--- src/rtl/seq_overlap_trimmer_pkg.sv ---
// Shared widths, trim-case and controller-state encodings for the overlap trimmer.
// The payload width is the packing of {ll, ml, offset, last} in the output register.
package seq_overlap_trimmer_pkg;

  localparam int SEQ_LL_BITS     = 16;
  localparam int SEQ_ML_BITS     = 16;
  localparam int SEQ_OFFSET_BITS = 16;
  localparam int SEQ_MIN_MATCH   = 4;
  localparam int SEQ_PAYLOAD_W   = SEQ_LL_BITS + SEQ_ML_BITS + SEQ_OFFSET_BITS + 1;

  typedef enum logic [1:0] {
    TRIM_DROP  = 2'd0,
    TRIM_MATCH = 2'd1,
    TRIM_LIT   = 2'd2
  } trim_case_e;

  typedef enum logic [1:0] {
    ST_IDLE  = 2'd0,
    ST_ACCUM = 2'd1,
    ST_HOLD  = 2'd2
  } trim_state_e;

endpackage

--- src/rtl/seq_overlap_trimmer_if.sv ---
// Sequence stream in (from job PEs) and out (to entropy front end) with valid/ready.
// master is the upstream/downstream environment, slave is the trimmer.
interface seq_overlap_trimmer_if
  import seq_overlap_trimmer_pkg::*;
#(
  parameter int LL_BITS  = SEQ_LL_BITS,
  parameter int ML_BITS  = SEQ_ML_BITS,
  parameter int OFF_BITS = SEQ_OFFSET_BITS
);

  logic                in_valid;
  logic                in_ready;
  logic [LL_BITS-1:0]  in_ll;
  logic [ML_BITS-1:0]  in_ml;
  logic [OFF_BITS-1:0] in_offset;
  logic                in_eoj;
  logic [ML_BITS-1:0]  in_overlap_len;
  logic                in_delim;

  logic                out_valid;
  logic                out_ready;
  logic [LL_BITS-1:0]  out_ll;
  logic [ML_BITS-1:0]  out_ml;
  logic [OFF_BITS-1:0] out_offset;
  logic                out_last;

  modport master (
    output in_valid, in_ll, in_ml, in_offset, in_eoj, in_overlap_len, in_delim, out_ready,
    input  in_ready, out_valid, out_ll, out_ml, out_offset, out_last
  );

  modport slave (
    input  in_valid, in_ll, in_ml, in_offset, in_eoj, in_overlap_len, in_delim, out_ready,
    output in_ready, out_valid, out_ll, out_ml, out_offset, out_last
  );

endinterface

--- src/rtl/seq_overlap_trimmer_trim_calc.sv ---
// Combinational trim of one sequence against the carried skip count, with
// saturating literal accumulation into pend_lit.
module seq_trim_calc
  import seq_overlap_trimmer_pkg::*;
#(
  parameter int LL_BITS   = SEQ_LL_BITS,
  parameter int ML_BITS   = SEQ_ML_BITS,
  parameter int MIN_MATCH = SEQ_MIN_MATCH
) (
  input  logic [ML_BITS:0]   skip,
  input  logic [LL_BITS-1:0] ll,
  input  logic [ML_BITS-1:0] ml,
  input  logic [LL_BITS-1:0] pend_lit,
  output logic               emit,
  output logic [LL_BITS-1:0] emit_ll,
  output logic [ML_BITS-1:0] emit_ml,
  output logic [ML_BITS:0]   resid,
  output logic [LL_BITS-1:0] pend_next,
  output logic               sat
);

  localparam int W = LL_BITS + ML_BITS + 1;

  logic [W-1:0]       s_w, l_w, lm_w;
  logic [W-1:0]       m_trim_w, l_trim_w, sum_w;
  logic               sum_over;
  logic [LL_BITS-1:0] sum_sat;
  trim_case_e         tcase;

  assign s_w  = W'(skip);
  assign l_w  = W'(ll);
  assign lm_w = W'(ll) + W'(ml);

  always_comb begin
    tcase    = TRIM_LIT;
    m_trim_w = lm_w - s_w;
    l_trim_w = l_w - s_w;
    resid    = '0;
    if (s_w >= lm_w) begin
      tcase = TRIM_DROP;
      resid = (ML_BITS+1)'(s_w - lm_w);
    end else if (s_w >= l_w) begin
      tcase = TRIM_MATCH;
    end
  end

  // Only one of m' / l' is ever added to pend_lit, selected by the case.
  assign sum_w    = W'(pend_lit) + ((tcase == TRIM_MATCH) ? m_trim_w : l_trim_w);
  assign sum_over = sum_w > W'({LL_BITS{1'b1}});
  assign sum_sat  = sum_over ? {LL_BITS{1'b1}} : LL_BITS'(sum_w);

  always_comb begin
    emit      = 1'b0;
    emit_ll   = '0;
    emit_ml   = '0;
    pend_next = pend_lit;
    sat       = 1'b0;
    case (tcase)
      TRIM_MATCH: begin
        if (m_trim_w >= W'(MIN_MATCH)) begin
          emit      = 1'b1;
          emit_ll   = pend_lit;
          emit_ml   = ML_BITS'(m_trim_w);
          pend_next = '0;
        end else begin
          pend_next = sum_sat;
          sat       = sum_over;
        end
      end
      TRIM_LIT: begin
        sat = sum_over;
        if (ml == '0) begin
          pend_next = sum_sat;
        end else begin
          emit      = 1'b1;
          emit_ll   = sum_sat;
          emit_ml   = ml;
          pend_next = '0;
        end
      end
      default: ;
    endcase
  end

endmodule

--- src/rtl/seq_overlap_trimmer.sv ---
// Trims job-overlap bytes from the PE sequence stream, folds literal-only
// sequences forward and closes every block with exactly one out_last.
//
// state    | meaning
// ST_IDLE  | output register empty, no pending literals
// ST_ACCUM | output register empty, pend_lit > 0
// ST_HOLD  | output register full; input stalls while out_ready=0
module seq_overlap_trimmer
  import seq_overlap_trimmer_pkg::*;
#(
  parameter int LL_BITS   = SEQ_LL_BITS,
  parameter int ML_BITS   = SEQ_ML_BITS,
  parameter int OFF_BITS  = SEQ_OFFSET_BITS,
  parameter int MIN_MATCH = SEQ_MIN_MATCH
) (
  input  logic                 clk,
  input  logic                 rst,
  seq_overlap_trimmer_if.slave seq,
  output logic                 ll_overflow
);

  localparam int PAY_W = LL_BITS + ML_BITS + OFF_BITS + 1;

  trim_state_e        state_q;
  logic [PAY_W-1:0]   out_q, out_d;
  logic [LL_BITS-1:0] pend_q, pend_d;
  logic [ML_BITS:0]   skip_q, skip_d;
  logic               ovf_q;

  logic               accept, delim, load_out;
  logic               emit, sat;
  logic [LL_BITS-1:0] emit_ll, pend_next;
  logic [ML_BITS-1:0] emit_ml;
  logic [ML_BITS:0]   resid, ovl_w;

  assign seq.in_ready  = (state_q != ST_HOLD) || seq.out_ready;
  assign seq.out_valid = (state_q == ST_HOLD);
  assign {seq.out_ll, seq.out_ml, seq.out_offset, seq.out_last} = out_q;
  assign ll_overflow   = ovf_q;

  assign accept = seq.in_valid && seq.in_ready;
  assign delim  = seq.in_eoj && seq.in_delim;
  assign ovl_w  = {1'b0, seq.in_overlap_len};

  seq_trim_calc #(
    .LL_BITS  (LL_BITS),
    .ML_BITS  (ML_BITS),
    .MIN_MATCH(MIN_MATCH)
  ) u_calc (
    .skip     (skip_q),
    .ll       (seq.in_ll),
    .ml       (seq.in_ml),
    .pend_lit (pend_q),
    .emit     (emit),
    .emit_ll  (emit_ll),
    .emit_ml  (emit_ml),
    .resid    (resid),
    .pend_next(pend_next),
    .sat      (sat)
  );

  // A delimiter without its own match still terminates the block with a
  // literal-only sequence carrying whatever literals are pending.
  always_comb begin
    load_out = emit || delim;
    if (emit) begin
      out_d = {emit_ll, emit_ml, seq.in_offset, delim};
    end else begin
      out_d = {pend_next, {ML_BITS{1'b0}}, {OFF_BITS{1'b0}}, 1'b1};
    end
    pend_d = delim ? '0 : pend_next;
    if (delim) begin
      skip_d = '0;
    end else if (seq.in_eoj) begin
      skip_d = (resid > ovl_w) ? resid : ovl_w;
    end else begin
      skip_d = resid;
    end
  end

  always_ff @(posedge clk or posedge rst) begin
    if (rst) begin
      state_q <= ST_IDLE;
      out_q   <= '0;
      pend_q  <= '0;
      skip_q  <= '0;
      ovf_q   <= 1'b0;
    end else begin
      if (accept) begin
        pend_q <= pend_d;
        skip_q <= skip_d;
        if (sat) begin
          ovf_q <= 1'b1;
        end
        if (load_out) begin
          out_q   <= out_d;
          state_q <= ST_HOLD;
        end else begin
          state_q <= (pend_d != '0) ? ST_ACCUM : ST_IDLE;
        end
      end else if ((state_q == ST_HOLD) && seq.out_ready) begin
        state_q <= (pend_q != '0) ? ST_ACCUM : ST_IDLE;
      end
    end
  end

endmodule

--- src/flat_wrapper.sv ---
// flat-port wrapper written by rule: the top's interface ports become plain ports
module seq_overlap_trimmer_flat import seq_overlap_trimmer_pkg::*;
#(
  parameter int LL_BITS   = SEQ_LL_BITS,
  parameter int ML_BITS   = SEQ_ML_BITS,
  parameter int OFF_BITS  = SEQ_OFFSET_BITS,
  parameter int MIN_MATCH = SEQ_MIN_MATCH
)
  (clk, rst, ll_overflow, seq_in_valid, seq_in_ll, seq_in_ml, seq_in_offset, seq_in_eoj, seq_in_overlap_len, seq_in_delim, seq_out_ready, seq_in_ready, seq_out_valid, seq_out_ll, seq_out_ml, seq_out_offset, seq_out_last);
  seq_overlap_trimmer_if #(.LL_BITS(LL_BITS), .ML_BITS(ML_BITS), .OFF_BITS(OFF_BITS)) seq_i ();
  input  logic clk;
  input  logic rst;
  output logic ll_overflow;
  input wire logic [$bits(seq_i.in_valid)-1:0] seq_in_valid;
  input wire logic [$bits(seq_i.in_ll)-1:0] seq_in_ll;
  input wire logic [$bits(seq_i.in_ml)-1:0] seq_in_ml;
  input wire logic [$bits(seq_i.in_offset)-1:0] seq_in_offset;
  input wire logic [$bits(seq_i.in_eoj)-1:0] seq_in_eoj;
  input wire logic [$bits(seq_i.in_overlap_len)-1:0] seq_in_overlap_len;
  input wire logic [$bits(seq_i.in_delim)-1:0] seq_in_delim;
  input wire logic [$bits(seq_i.out_ready)-1:0] seq_out_ready;
  output wire logic [$bits(seq_i.in_ready)-1:0] seq_in_ready;
  output wire logic [$bits(seq_i.out_valid)-1:0] seq_out_valid;
  output wire logic [$bits(seq_i.out_ll)-1:0] seq_out_ll;
  output wire logic [$bits(seq_i.out_ml)-1:0] seq_out_ml;
  output wire logic [$bits(seq_i.out_offset)-1:0] seq_out_offset;
  output wire logic [$bits(seq_i.out_last)-1:0] seq_out_last;
  assign seq_i.in_valid = seq_in_valid;
  assign seq_i.in_ll = seq_in_ll;
  assign seq_i.in_ml = seq_in_ml;
  assign seq_i.in_offset = seq_in_offset;
  assign seq_i.in_eoj = seq_in_eoj;
  assign seq_i.in_overlap_len = seq_in_overlap_len;
  assign seq_i.in_delim = seq_in_delim;
  assign seq_i.out_ready = seq_out_ready;
  assign seq_in_ready = seq_i.in_ready;
  assign seq_out_valid = seq_i.out_valid;
  assign seq_out_ll = seq_i.out_ll;
  assign seq_out_ml = seq_i.out_ml;
  assign seq_out_offset = seq_i.out_offset;
  assign seq_out_last = seq_i.out_last;
  seq_overlap_trimmer #(.LL_BITS(LL_BITS), .ML_BITS(ML_BITS), .OFF_BITS(OFF_BITS), .MIN_MATCH(MIN_MATCH)) u_core (.clk(clk), .rst(rst), .seq(seq_i), .ll_overflow(ll_overflow));
endmodule
--- config.mk ---
export PLATFORM = ihp-sg13g2
export DESIGN_NAME = seq_overlap_trimmer_flat
export DESIGN_NICKNAME = d
export VERILOG_FILES = /design/src/rtl/seq_overlap_trimmer_pkg.sv /design/src/rtl/seq_overlap_trimmer_if.sv /design/src/rtl/seq_overlap_trimmer_trim_calc.sv /design/src/rtl/seq_overlap_trimmer.sv /design/src/flat_wrapper.sv
export SDC_FILE = /design/constraint.sdc
export NUM_CORES = 1
export LEC_CHECK = 0
export BUFFER_PORTS_ARGS = -buffer_cell sg13g2_buf_4
export CORE_MARGIN = 22
export CORE_UTILIZATION = 55
export DETAILED_ROUTE_END_ITERATION = 16
export PLACE_DENSITY = 0.75
export SLEW_MARGIN = 30
export SYNTH_ARGS = -nofsm -noshare
export SYNTH_HDL_FRONTEND = slang
export SYNTH_SLANG_ARGS = --single-unit
--- constraint.sdc ---
create_clock -name clk -period 9.35 [get_ports clk]
set_clock_uncertainty 0.15 [all_clocks]
set_input_delay 0.935 -clock clk [delete_from_list [all_inputs] [get_ports clk]]
set_output_delay 0.935 -clock clk [all_outputs]
set_load 0.01 [all_outputs]
# Word-level counts from Yosys, hierarchy flattened
# Index checks and enable logic that the tools add are counted.
# op_classes
order_cmp	5
n_reduce_logical	11
eq_ne	4
n_addsub	5
muxes	29
# ops
cell	count
two-way mux 16 bit	8
one-hot mux 16 bit (2 select lines)	3
two-way mux 17 bit	4
two-way mux 49 bit	1
adder 16 x 33 -> 33 bit	1
greater-or-equal comparator 33 x 3 -> 1 bit (second input constant)	1
> comparator 33 x 16 -> 1 bit (second input constant)	1
two-way mux 33 bit	1
nonzero test 16 bit	2
subtractor 16 x 17 -> 18 bit	1
subtractor 17 x 17 -> 18 bit	1
adder 16 x 16 -> 17 bit	1
greater-or-equal comparator 17 x 16 -> 1 bit	1
greater-or-equal comparator 17 bit	1
> comparator 17 x 16 -> 1 bit	1
subtractor 17 bit	1
logical NOT 16 bit	1
two-way mux 2 bit	5
two-way mux 1 bit	5
== test 2 bit (second input constant)	2
one-hot mux 1 bit (2 select lines)	2
AND reduction 2 bit	2
logical AND 1 bit	3
== test 2 x 1 -> 1 bit (second input constant)	1
other kinds (3)	4
# word_totals
inputBits	70
elab_cells	59
reg_bits	85

# Depth between registers and ports, before layout
# Gate-level depths: netlist of run 1.
# logic_depth
depth_word	15
depth_mapped	34
depth_no_buf	23

# Hierarchy
# From an unflattened synthesis of run 1, not the netlist that was laid out.
# unflattened
hier_cells	1614
hier_area_um2	19275.8
# by_module_without_submodules
mod	n_inst	seq_area_each_um2	cells_each	area_per_inst_um2
seq_trim_calc	1	0.0	1156	11721.9
seq_overlap_trimmer	1	4164.0	458	7553.9

# Worst setup path after synthesis of run 1
# No wires, ideal clock.
# synth_path
path_kind	input -> register
from	in seq_in_ml[4]
to	reg u_core.out_q[47]
required_time_ps	9077
path_stages	34
setup_time_ps	123
path_buffers	11
slack_ps	4426
t_arrival_ps	4652
cell_sequence	buf_2 -> nor2_1 -> o21ai_1 -> a221oi_1 -> buf_4 -> buf_8 -> xnor2_1 -> a221oi_1 -> inv_1 -> or4_1 -> buf_4 -> a221oi_1 -> a22oi_1 -> buf_4 -> o21ai_1 -> buf_4 -> mux2_1 -> buf_2 -> xnor2_1 -> nor4_2 -> a22oi_1 -> buf_4 -> a221oi_1 -> buf_4 -> a21o_2 -> nand3_1 -> buf_4 -> a21o_1 -> a221oi_1 -> nand2_2 -> buf_4 -> o21ai_1 -> a22oi_1 -> a21oi_1
# synth_via
elab_chain_len	11
elab_cells_between_ends	24
# synth_rtl
item	line	rtl
start, declared	flat_wrapper.sv:16	input wire logic [$bits(seq_i.in_ml)-1:0] seq_in_ml;
adder 16 x 16 -> 17 bit	seq_overlap_trimmer_trim_calc.sv:32	assign lm_w = W'(ll) + W'(ml);
greater-or-equal comparator 17 bit	seq_overlap_trimmer_trim_calc.sv:39	if (s_w >= lm_w) begin
two-way mux 2 bit	seq_overlap_trimmer_trim_calc.sv:39	
== test 2 x 1 -> 1 bit	seq_overlap_trimmer_trim_calc.sv:48, seq_overlap_trimmer_trim_calc.sv:58	
two-way mux 33 bit	seq_overlap_trimmer_trim_calc.sv:48	assign sum_w = W'(pend_lit) + ((tcase == TRIM_MATCH) ? m_trim_w : l_trim_w);
adder 16 x 33 -> 33 bit	seq_overlap_trimmer_trim_calc.sv:48	
> comparator 33 x 16 -> 1 bit	seq_overlap_trimmer_trim_calc.sv:49	assign sum_over = sum_w > W'({LL_BITS{1'b1}});
two-way mux 16 bit	seq_overlap_trimmer_trim_calc.sv:50	assign sum_sat = sum_over ? {LL_BITS{1'b1}} : LL_BITS'(sum_w);
two-way mux 16 bit, on equally long branches	seq_overlap_trimmer_trim_calc.sv:72, seq_overlap_trimmer_trim_calc.sv:60	
one-hot mux 16 bit (2 select lines)	seq_overlap_trimmer_trim_calc.sv:58	case (tcase)
two-way mux 49 bit	seq_overlap_trimmer.sv:66	if (emit) begin
end signal, assigned	seq_overlap_trimmer.sv:96	out_q <= out_d;
end, declared	seq_overlap_trimmer.sv:25	logic [PAY_W-1:0] out_q, out_d;
# Parallel ways exist; a longest one is shown, timed or not.
# A chain may end at the register's enable or synchronous reset.

# Worst setup path in the final report of run 1
# layout_path
from	in seq_in_ml[4]
to	reg u_core.pend_q[0]
# layout_via
elab_chain_len	11
elab_cells_between_ends	16
# layout_rtl
item	line	rtl
adder 16 x 16 -> 17 bit	seq_overlap_trimmer_trim_calc.sv:32	
greater-or-equal comparator 17 bit	seq_overlap_trimmer_trim_calc.sv:39	
two-way mux 2 bit	seq_overlap_trimmer_trim_calc.sv:39	
== test 2 x 1 -> 1 bit	seq_overlap_trimmer_trim_calc.sv:48, seq_overlap_trimmer_trim_calc.sv:58	
two-way mux 33 bit	seq_overlap_trimmer_trim_calc.sv:48	
adder 16 x 33 -> 33 bit	seq_overlap_trimmer_trim_calc.sv:48	
> comparator 33 x 16 -> 1 bit	seq_overlap_trimmer_trim_calc.sv:49	
two-way mux 16 bit	seq_overlap_trimmer_trim_calc.sv:50	
two-way mux 16 bit, on equally long branches	seq_overlap_trimmer_trim_calc.sv:72, seq_overlap_trimmer_trim_calc.sv:60	
one-hot mux 16 bit (2 select lines) (*)	seq_overlap_trimmer_trim_calc.sv:58	
two-way mux 16 bit (*)	seq_overlap_trimmer.sv:71	pend_d = delim ? '0 : pend_next;
end signal, assigned	seq_overlap_trimmer.sv:90	pend_q <= pend_d;
end, declared	seq_overlap_trimmer.sv:26	logic [LL_BITS-1:0] pend_q, pend_d;
# Mark *: on every way between the ends. The rest lies on a longest branch, timed or not.

==> results of run 1 <==
## worst max-delay path, delay by kind of cell
kind | cells | cell delay, ns
buffers and inverters | 8 | 1.41
multiplexers | 1 | 0.21
AO/OA/AOI/OAI | 15 | 3.23
AND/OR/NAND/NOR | 6 | 0.75
## cells in the final DEF (no fill, tap or decap)
cell      count
nand2b_1     34
nor2b_1      32
mux2_1       32
dfrbpq_1     85
buf_8         1
a21o_1       45
nor4_2        3
nand2_2       3
or2_1        27
nand4_1      25
or4_1         7
and4_1        7
a22oi_1      80
or3_1        14
a21oi_1      98
a21oi_2       2
nand3b_1     11
buf_4       121
nor2_1      129
xor2_1       46
and2_1       30
and3_1       14
buf_16       16
nor3_1       48
mux2_2        1
nand3_1      47
buf_1        94
nor3_2        2
nand2_1     120
nor4_1       23
o21ai_1     126
inv_1       109
and3_2        1
xnor2_1      90
a21o_2        1
a221oi_1     33
## registers in the layout, summed over array words and instances (netlist names)
name and cells:
u_core.out_q 49, u_core.ll_overflow 1, u_core.skip_q 17, u_core.pend_q 16, u_core.state_q 2
## logic make-up after synthesis
kind of cell	after synthesis
AND/OR/NAND/NOR	577
AO/OA/AOI/OAI	385
buffers and inverters	240
XOR/XNOR	136
flip-flops	85
multiplexers	33
## area by class of cell
type,instances,area (um^2)
fillers,1820,12400
multi-input cells,1131,11700
flip-flops and latches,85,4160
repair buffers,215,2440
clock buffers,17,749
inverters,98,533
clock inverters,11,59.9
## worst max path at each step
stage                       startpoint          endpoint  slack, ns
final                     seq_in_ml[4]  u_core.pend_q[0]       2.84
after global routing      seq_in_ml[4]  u_core.pend_q[0]       2.28
after floorplan           seq_in_ml[4]  u_core.out_q[47]       4.43
after global placement    seq_in_ml[4]  u_core.pend_q[0]       2.96
after detailed placement  seq_in_ml[4]  u_core.pend_q[0]       2.69
after CTS                 seq_in_ml[4]  u_core.out_q[39]       3.00
## report_power, final
group	total, uW	switching, uW	internal, uW
clock network	385	124	260
logic	1220	719	500
registers	758	77.4	681
## routing by layer
layer	GRT usage (%)	share of wire (%)	routed length (um)
Metal2	28.0	45	20800
Metal3	19.8	48	21900
Metal4	0.548	6.6	3020
Metal5	0	0.21	98
## per-stage QoR
| stage | hold slack (ns) | utilization, % | setup slack [ns] | instances | total power [uW] |
|---|---|---|---|---|---|
| 2_1_floorplan | 0.130 | - | 4.43 | 1456 | 1620 |
| 5_1_grt | 0.154 | 61.3 | 2.28 | 1557 | 2510 |
| 4_1_cts | 0.138 | 61.3 | 3.00 | 1557 | 2350 |
| 3_3_place_gp | 0.124 | 58.8 | 2.96 | 1529 | 1940 |
| 6_report | 0.137 | 61.3 | 2.84 | 1557 | 2360 |
| 3_5_place_dp | 0.129 | 58.8 | 2.69 | 1529 | 1950 |
==> results_dict.tcl, run 1 <==
set metrics [dict create \
    failed_checks "fanout limit" \
    vias_per_cell 6.96 \
    core_area_um2 32100 \
    final.min_clock_period_ns 6.51 \
    grt_max_degree 17 \
    r2r_cells 26 \
    cts_sinks 85 \
    p_leak_uw 0.875 \
    path_common_cell "buf_1" \
    hold_class "flop to flop" \
    die-area_um2 50400 \
    cts_hold_buf 0 \
    routed_wl_um 45800 \
    floorplan.initialDensity_pct 55.9 \
    end_kind "flop" \
    cts_setup_buffers 0 \
    cts_made_buffers 17 \
    die_h_um 225 \
    drt_iter0_drc 807 \
    cp.required_ns 9.38 \
    drive_gt1_share_pct 9.70 \
    globalplace.congestion 0.588 \
    synthMuxAreaShare_pct 3.35 \
    yosys_warnings 1 \
    track_usage_pct 11.9 \
    h-tree-depth 4 \
    start_kind "input port" \
    root_buffer "buf_8" \
    synth_seq_cells 85 \
    postCtsResizedCells 0 \
    critPathMaxStageDelay_ns 0.52 \
    min-delay-start "u_core.out_q[32]" \
    fmax_ghz 0.154 \
    setup-violations-final 0 \
    nets 1618 \
    tap_cells 0 \
    hold_violations 0 \
    clockBufferDepth 2 \
    synth_comb_area_leader "simple AND/OR/NAND/NOR gates" \
    grt_pass1_vias 10418 \
    rsz0062_at_grt "false" \
    maxCapViolCount 0 \
    synth.area.top_cells "dfrbpq_1 (23%), xnor2_1 (7.3%), o21ai_1 (6.4%)" \
    areaGrowthSynthToFinish_pct 9.64 \
    arrival_ns 6.54 \
    clk-insertion-delay-late_ns 0.31 \
    tns_ns 0 \
    syn_area_um2 17900 \
    antenna_left 0 \
    fin_area_um2 19700 \
    synthDominantCellAreaShare_pct 23.2 \
    crit_type "input port to flop" \
    synth_most_common_cell "nor2_1" \
    route.detailed.drc 0 \
    cpMaxStageDelayCell "a221oi_1" \
    grt_overflow 0 \
    clk_pin_slew_ns 0.03 \
    r2r-end "u_core.pend_q[0]" \
    worst_pin_slew_ns 0.585 \
    r2r_slack_ns 3.80 \
    synth_common_cells "nor2_1 (129), o21ai_1 (126), nand2_1 (120)" \
    n_antenna_cell 0 \
    finalCritPeriodShare_pct 69.7 \
    status "finished, violations left" \
    vdd_drop_max_mv 4.45 \
    io_buffers 121 \
    first_pass_iters 5 \
    synth_flop_cell "dfrbpq_1" \
    worstPathMaxFanout 8 \
    syn_inst 1456 \
    wl_per_cell_um 29.4 \
    yosys.area_share.simple_pct 28.7 \
    whs_path_depth 2 \
    place_area_um2 18900 \
    grt_pass1_wl_um 70400 \
    cts_tree "built" \
    min_to "u_core.out_q[32]" \
    antenna_found_initial 0 \
    maxSlewViolCount 0 \
    slew_headroom_pct 76.7 \
    timing.rr.start "u_core.skip_q[1]" \
    num_vias 10834 \
    rows 47 \
    ys_seq_area_share_pct 23.2 \
    syn-mean-instance-area_um2 12.3 \
    hpwl_um 37800 \
    synth-compound-area-share_pct 22.3 \
    yosys.area_share.xor_xnor_pct 11.0 \
    p_per_area_nw_per_um2 120 \
    die_x_um 225 \
    drv_fanout 1 \
    ys_types 38 \
    ioPinCount 122 \
    yosys.area.top_type "dfrbpq_1" \
    synthesis.nets 1526 \
]
No activity file was read; power rests on OpenSTA's default activity.
==> run 2: changes to the inputs <==
--- a/config.mk
+++ b/config.mk
@@ -9,7 +9,7 @@
 export CORE_MARGIN = 22
 export CORE_UTILIZATION = 55
 export DETAILED_ROUTE_END_ITERATION = 16
-export PLACE_DENSITY = 0.75
+export PLACE_DENSITY = 0.78
 export SLEW_MARGIN = 30
 export SYNTH_ARGS = -nofsm -noshare
 export SYNTH_HDL_FRONTEND = slang
==> constraint.sdc (replaced) <==
create_clock -name clk -period 5.7 [get_ports clk]
set_clock_uncertainty 0.15 [all_clocks]
set_input_delay 0.57 -clock clk [delete_from_list [all_inputs] [get_ports clk]]
set_output_delay 0.57 -clock clk [all_outputs]
set_load 0.01 [all_outputs]
==> run 2 against run 1 <==
Compared with the run above: the flow still finishes with violations (fanout limit); die area unchanged; routed wire length about the same; non-clock buffer count increased by 18; core utilization increased by 0.42 points; cell area increased by 0.69%; register-to-register slack got worse by 3.0 ns; worst hold slack improved by 0.0027 ns; via count increased by 1.3%; cell count increased by 1.2%; sequential cell count unchanged; largest cell class unchanged.
==> results_dict.tcl, run 2 (synthesis gave the netlist of run 1 again) <==
set metrics [dict create \
    clk-insertion-delay-late_ns 0.31 \
    first_pass_iters 5 \
    worst_pin_slew_ns 0.417 \
    final-seq-area_um2 4160 \
    cts_setup_buffers 0 \
    worstPathMaxFanout 8 \
    drt_iter0_drc 710 \
    final_common_cell "nor2_1" \
    h-tree-depth 4 \
    p_per_area_nw_per_um2 197 \
    areaGrowthSynthToFinish_pct 10.4 \
    p_int_uw 2380 \
    clkPwrFrac_pct 16.2 \
    status "finished, violations left" \
    hold_class "flop to flop" \
    die_h_um 225 \
    arrival_ns 5.32 \
    ioPinCount 122 \
    route.detailed.drc 0 \
    place_ws_ns 0.243 \
    track_usage_pct 11.8 \
    cts_hold_buf 0 \
    fin_ws_ns 0.397 \
    nets 1636 \
    final.min_clock_period_ns 5.30 \
    antenna_left 0 \
    wl_metal3_um 21900 \
    drive_gt1_share_pct 9.78 \
    cts_tree "built" \
    end_kind "flop" \
    largestRegisters "u_core.out_q x49, u_core.skip_q x17, u_core.pend_q x16" \
    maxSlewViolCount 0 \
    switching_share_pct 39.1 \
    grt_overflow 0 \
    hpwl_um 37700 \
    grt_pass1_vias 10541 \
    globalplace.congestion 0.579 \
    n_fill_cell 1819 \
    tns_ns 0 \
    floorplan.initialDensity_pct 55.9 \
    cts_sinks 85 \
    fmax_ghz 0.189 \
    top_register "u_core.out_q" \
    clockBufferDepth 2 \
    p_leak_uw 0.869 \
    hold_violations 0 \
    root_buffer "buf_8" \
    wl_per_cell_um 29.1 \
    vias_per_cell 6.97 \
    slew_headroom_pct 83.4 \
    antenna_found_initial 0 \
    io_buffers 121 \
    drv_fanout 1 \
    n_antenna_cell 0 \
    die-area_um2 50400 \
    drt-metal2-wl_um 20400 \
    finalCritPeriodShare_pct 93.0 \
    tap_cells 0 \
    postCtsResizedCells 0 \
    maxCapViolCount 0 \
    num_vias 10971 \
    p_sw_uw 1530 \
    vdd_drop_max_mv 5.97 \
    grt_pass1_wl_um 70300 \
    metal4WireLength_um 3360 \
    rows 47 \
    crit_type "input port to flop" \
    routed_wl_um 45800 \
    rsz0062_at_grt "false" \
    cp.required_ns 5.72 \
    layout_common_cells "nor2_1 (129), o21ai_1 (126), buf_4 (121), nand2_1 (120)" \
    die_x_um 225 \
    cts_made_buffers 17 \
    largest_reg_flops 49 \
    setup-violations-final 0 \
    core_area_um2 32100 \
    fin_util_pct 61.8 \
    power_frac_comb_pct 51.8 \
    seq_power_share_pct 32.0 \
    grt_max_degree 17 \
    critPathMaxStageDelay_ns 0.29 \
    multi_input_area_um2 11700 \
    start_kind "input port" \
    cpMaxStageDelayCell "a221oi_1" \
    failed_checks "fanout limit" \
    clk_pin_slew_ns 0.03 \
]
-- run 2: per-stage QoR --
stage,instance area (um^2),power (uW),std cells,hold WS (ns)
5_1_grt,19800,4130,1575,0.151
6_report,19800,3910,1575,0.139
2_1_floorplan,17900,2650,1456,0.130
3_3_place_gp,19000,3180,1547,0.126
4_1_cts,19800,3880,1575,0.138
3_5_place_dp,19000,3220,1547,0.130
-- run 2: final cells by class --
type	instances	area share, %
timing repair buffer	233	13.0
clock inverter	11	0.302
inverter	98	2.69
sequential	85	21.0
clock buffer	17	3.78
multi-input combinational	1131	59.2
-- run 2: metal layers --
| metal | global-route usage [%] | vias up | part of all wire, % |
|---|---|---|---|
| Metal5 | 0 | - | 0.29 |
| Metal2 | 27.6 | 5099 | 45 |
| Metal3 | 20.1 | 532 | 48 |
| Metal1 | - | 5322 | - |
| Metal4 | 0.496 | 18 | 7.3 |
-- run 2: power by group through the flow --
stage               Combinational, uW  Sequential, uW  Clock, uW
finish                           2020            1250        634
global route                     2200            1270        664
CTS                              1990            1250        639
detailed placement               1970            1250          0
global placement                 1930            1250          0
floorplan                        1440            1210          0
-- run 2: worst max-delay path: cells and delay by family --
| family | cells | cell delay, ns |
|---|---|---|
| compound gates | 14 | 2.16 |
| buf+inv | 8 | 1.15 |
| simple gates | 6 | 1.08 |
| xor+xnor | 2 | 0.34 |
-- run 2: final timing paths --
check | start | slack (ns) | end | cells past startpoint
hold / removal | u_core.out_q[30] | 0.14 | u_core.out_q[30] | 2
setup / recovery | seq_in_ll[4] | 0.40 | u_core.pend_q[0] | 30
hold reg to reg | u_core.out_q[30] | 0.14 | u_core.out_q[30] | 2
max in group asynchronous | rst | 3.73 | u_core.skip_q[16] | 7
min in group asynchronous | rst | 0.41 | u_core.out_q[13] | 2
setup reg to reg | u_core.skip_q[0] | 0.80 | u_core.pend_q[0] | 27
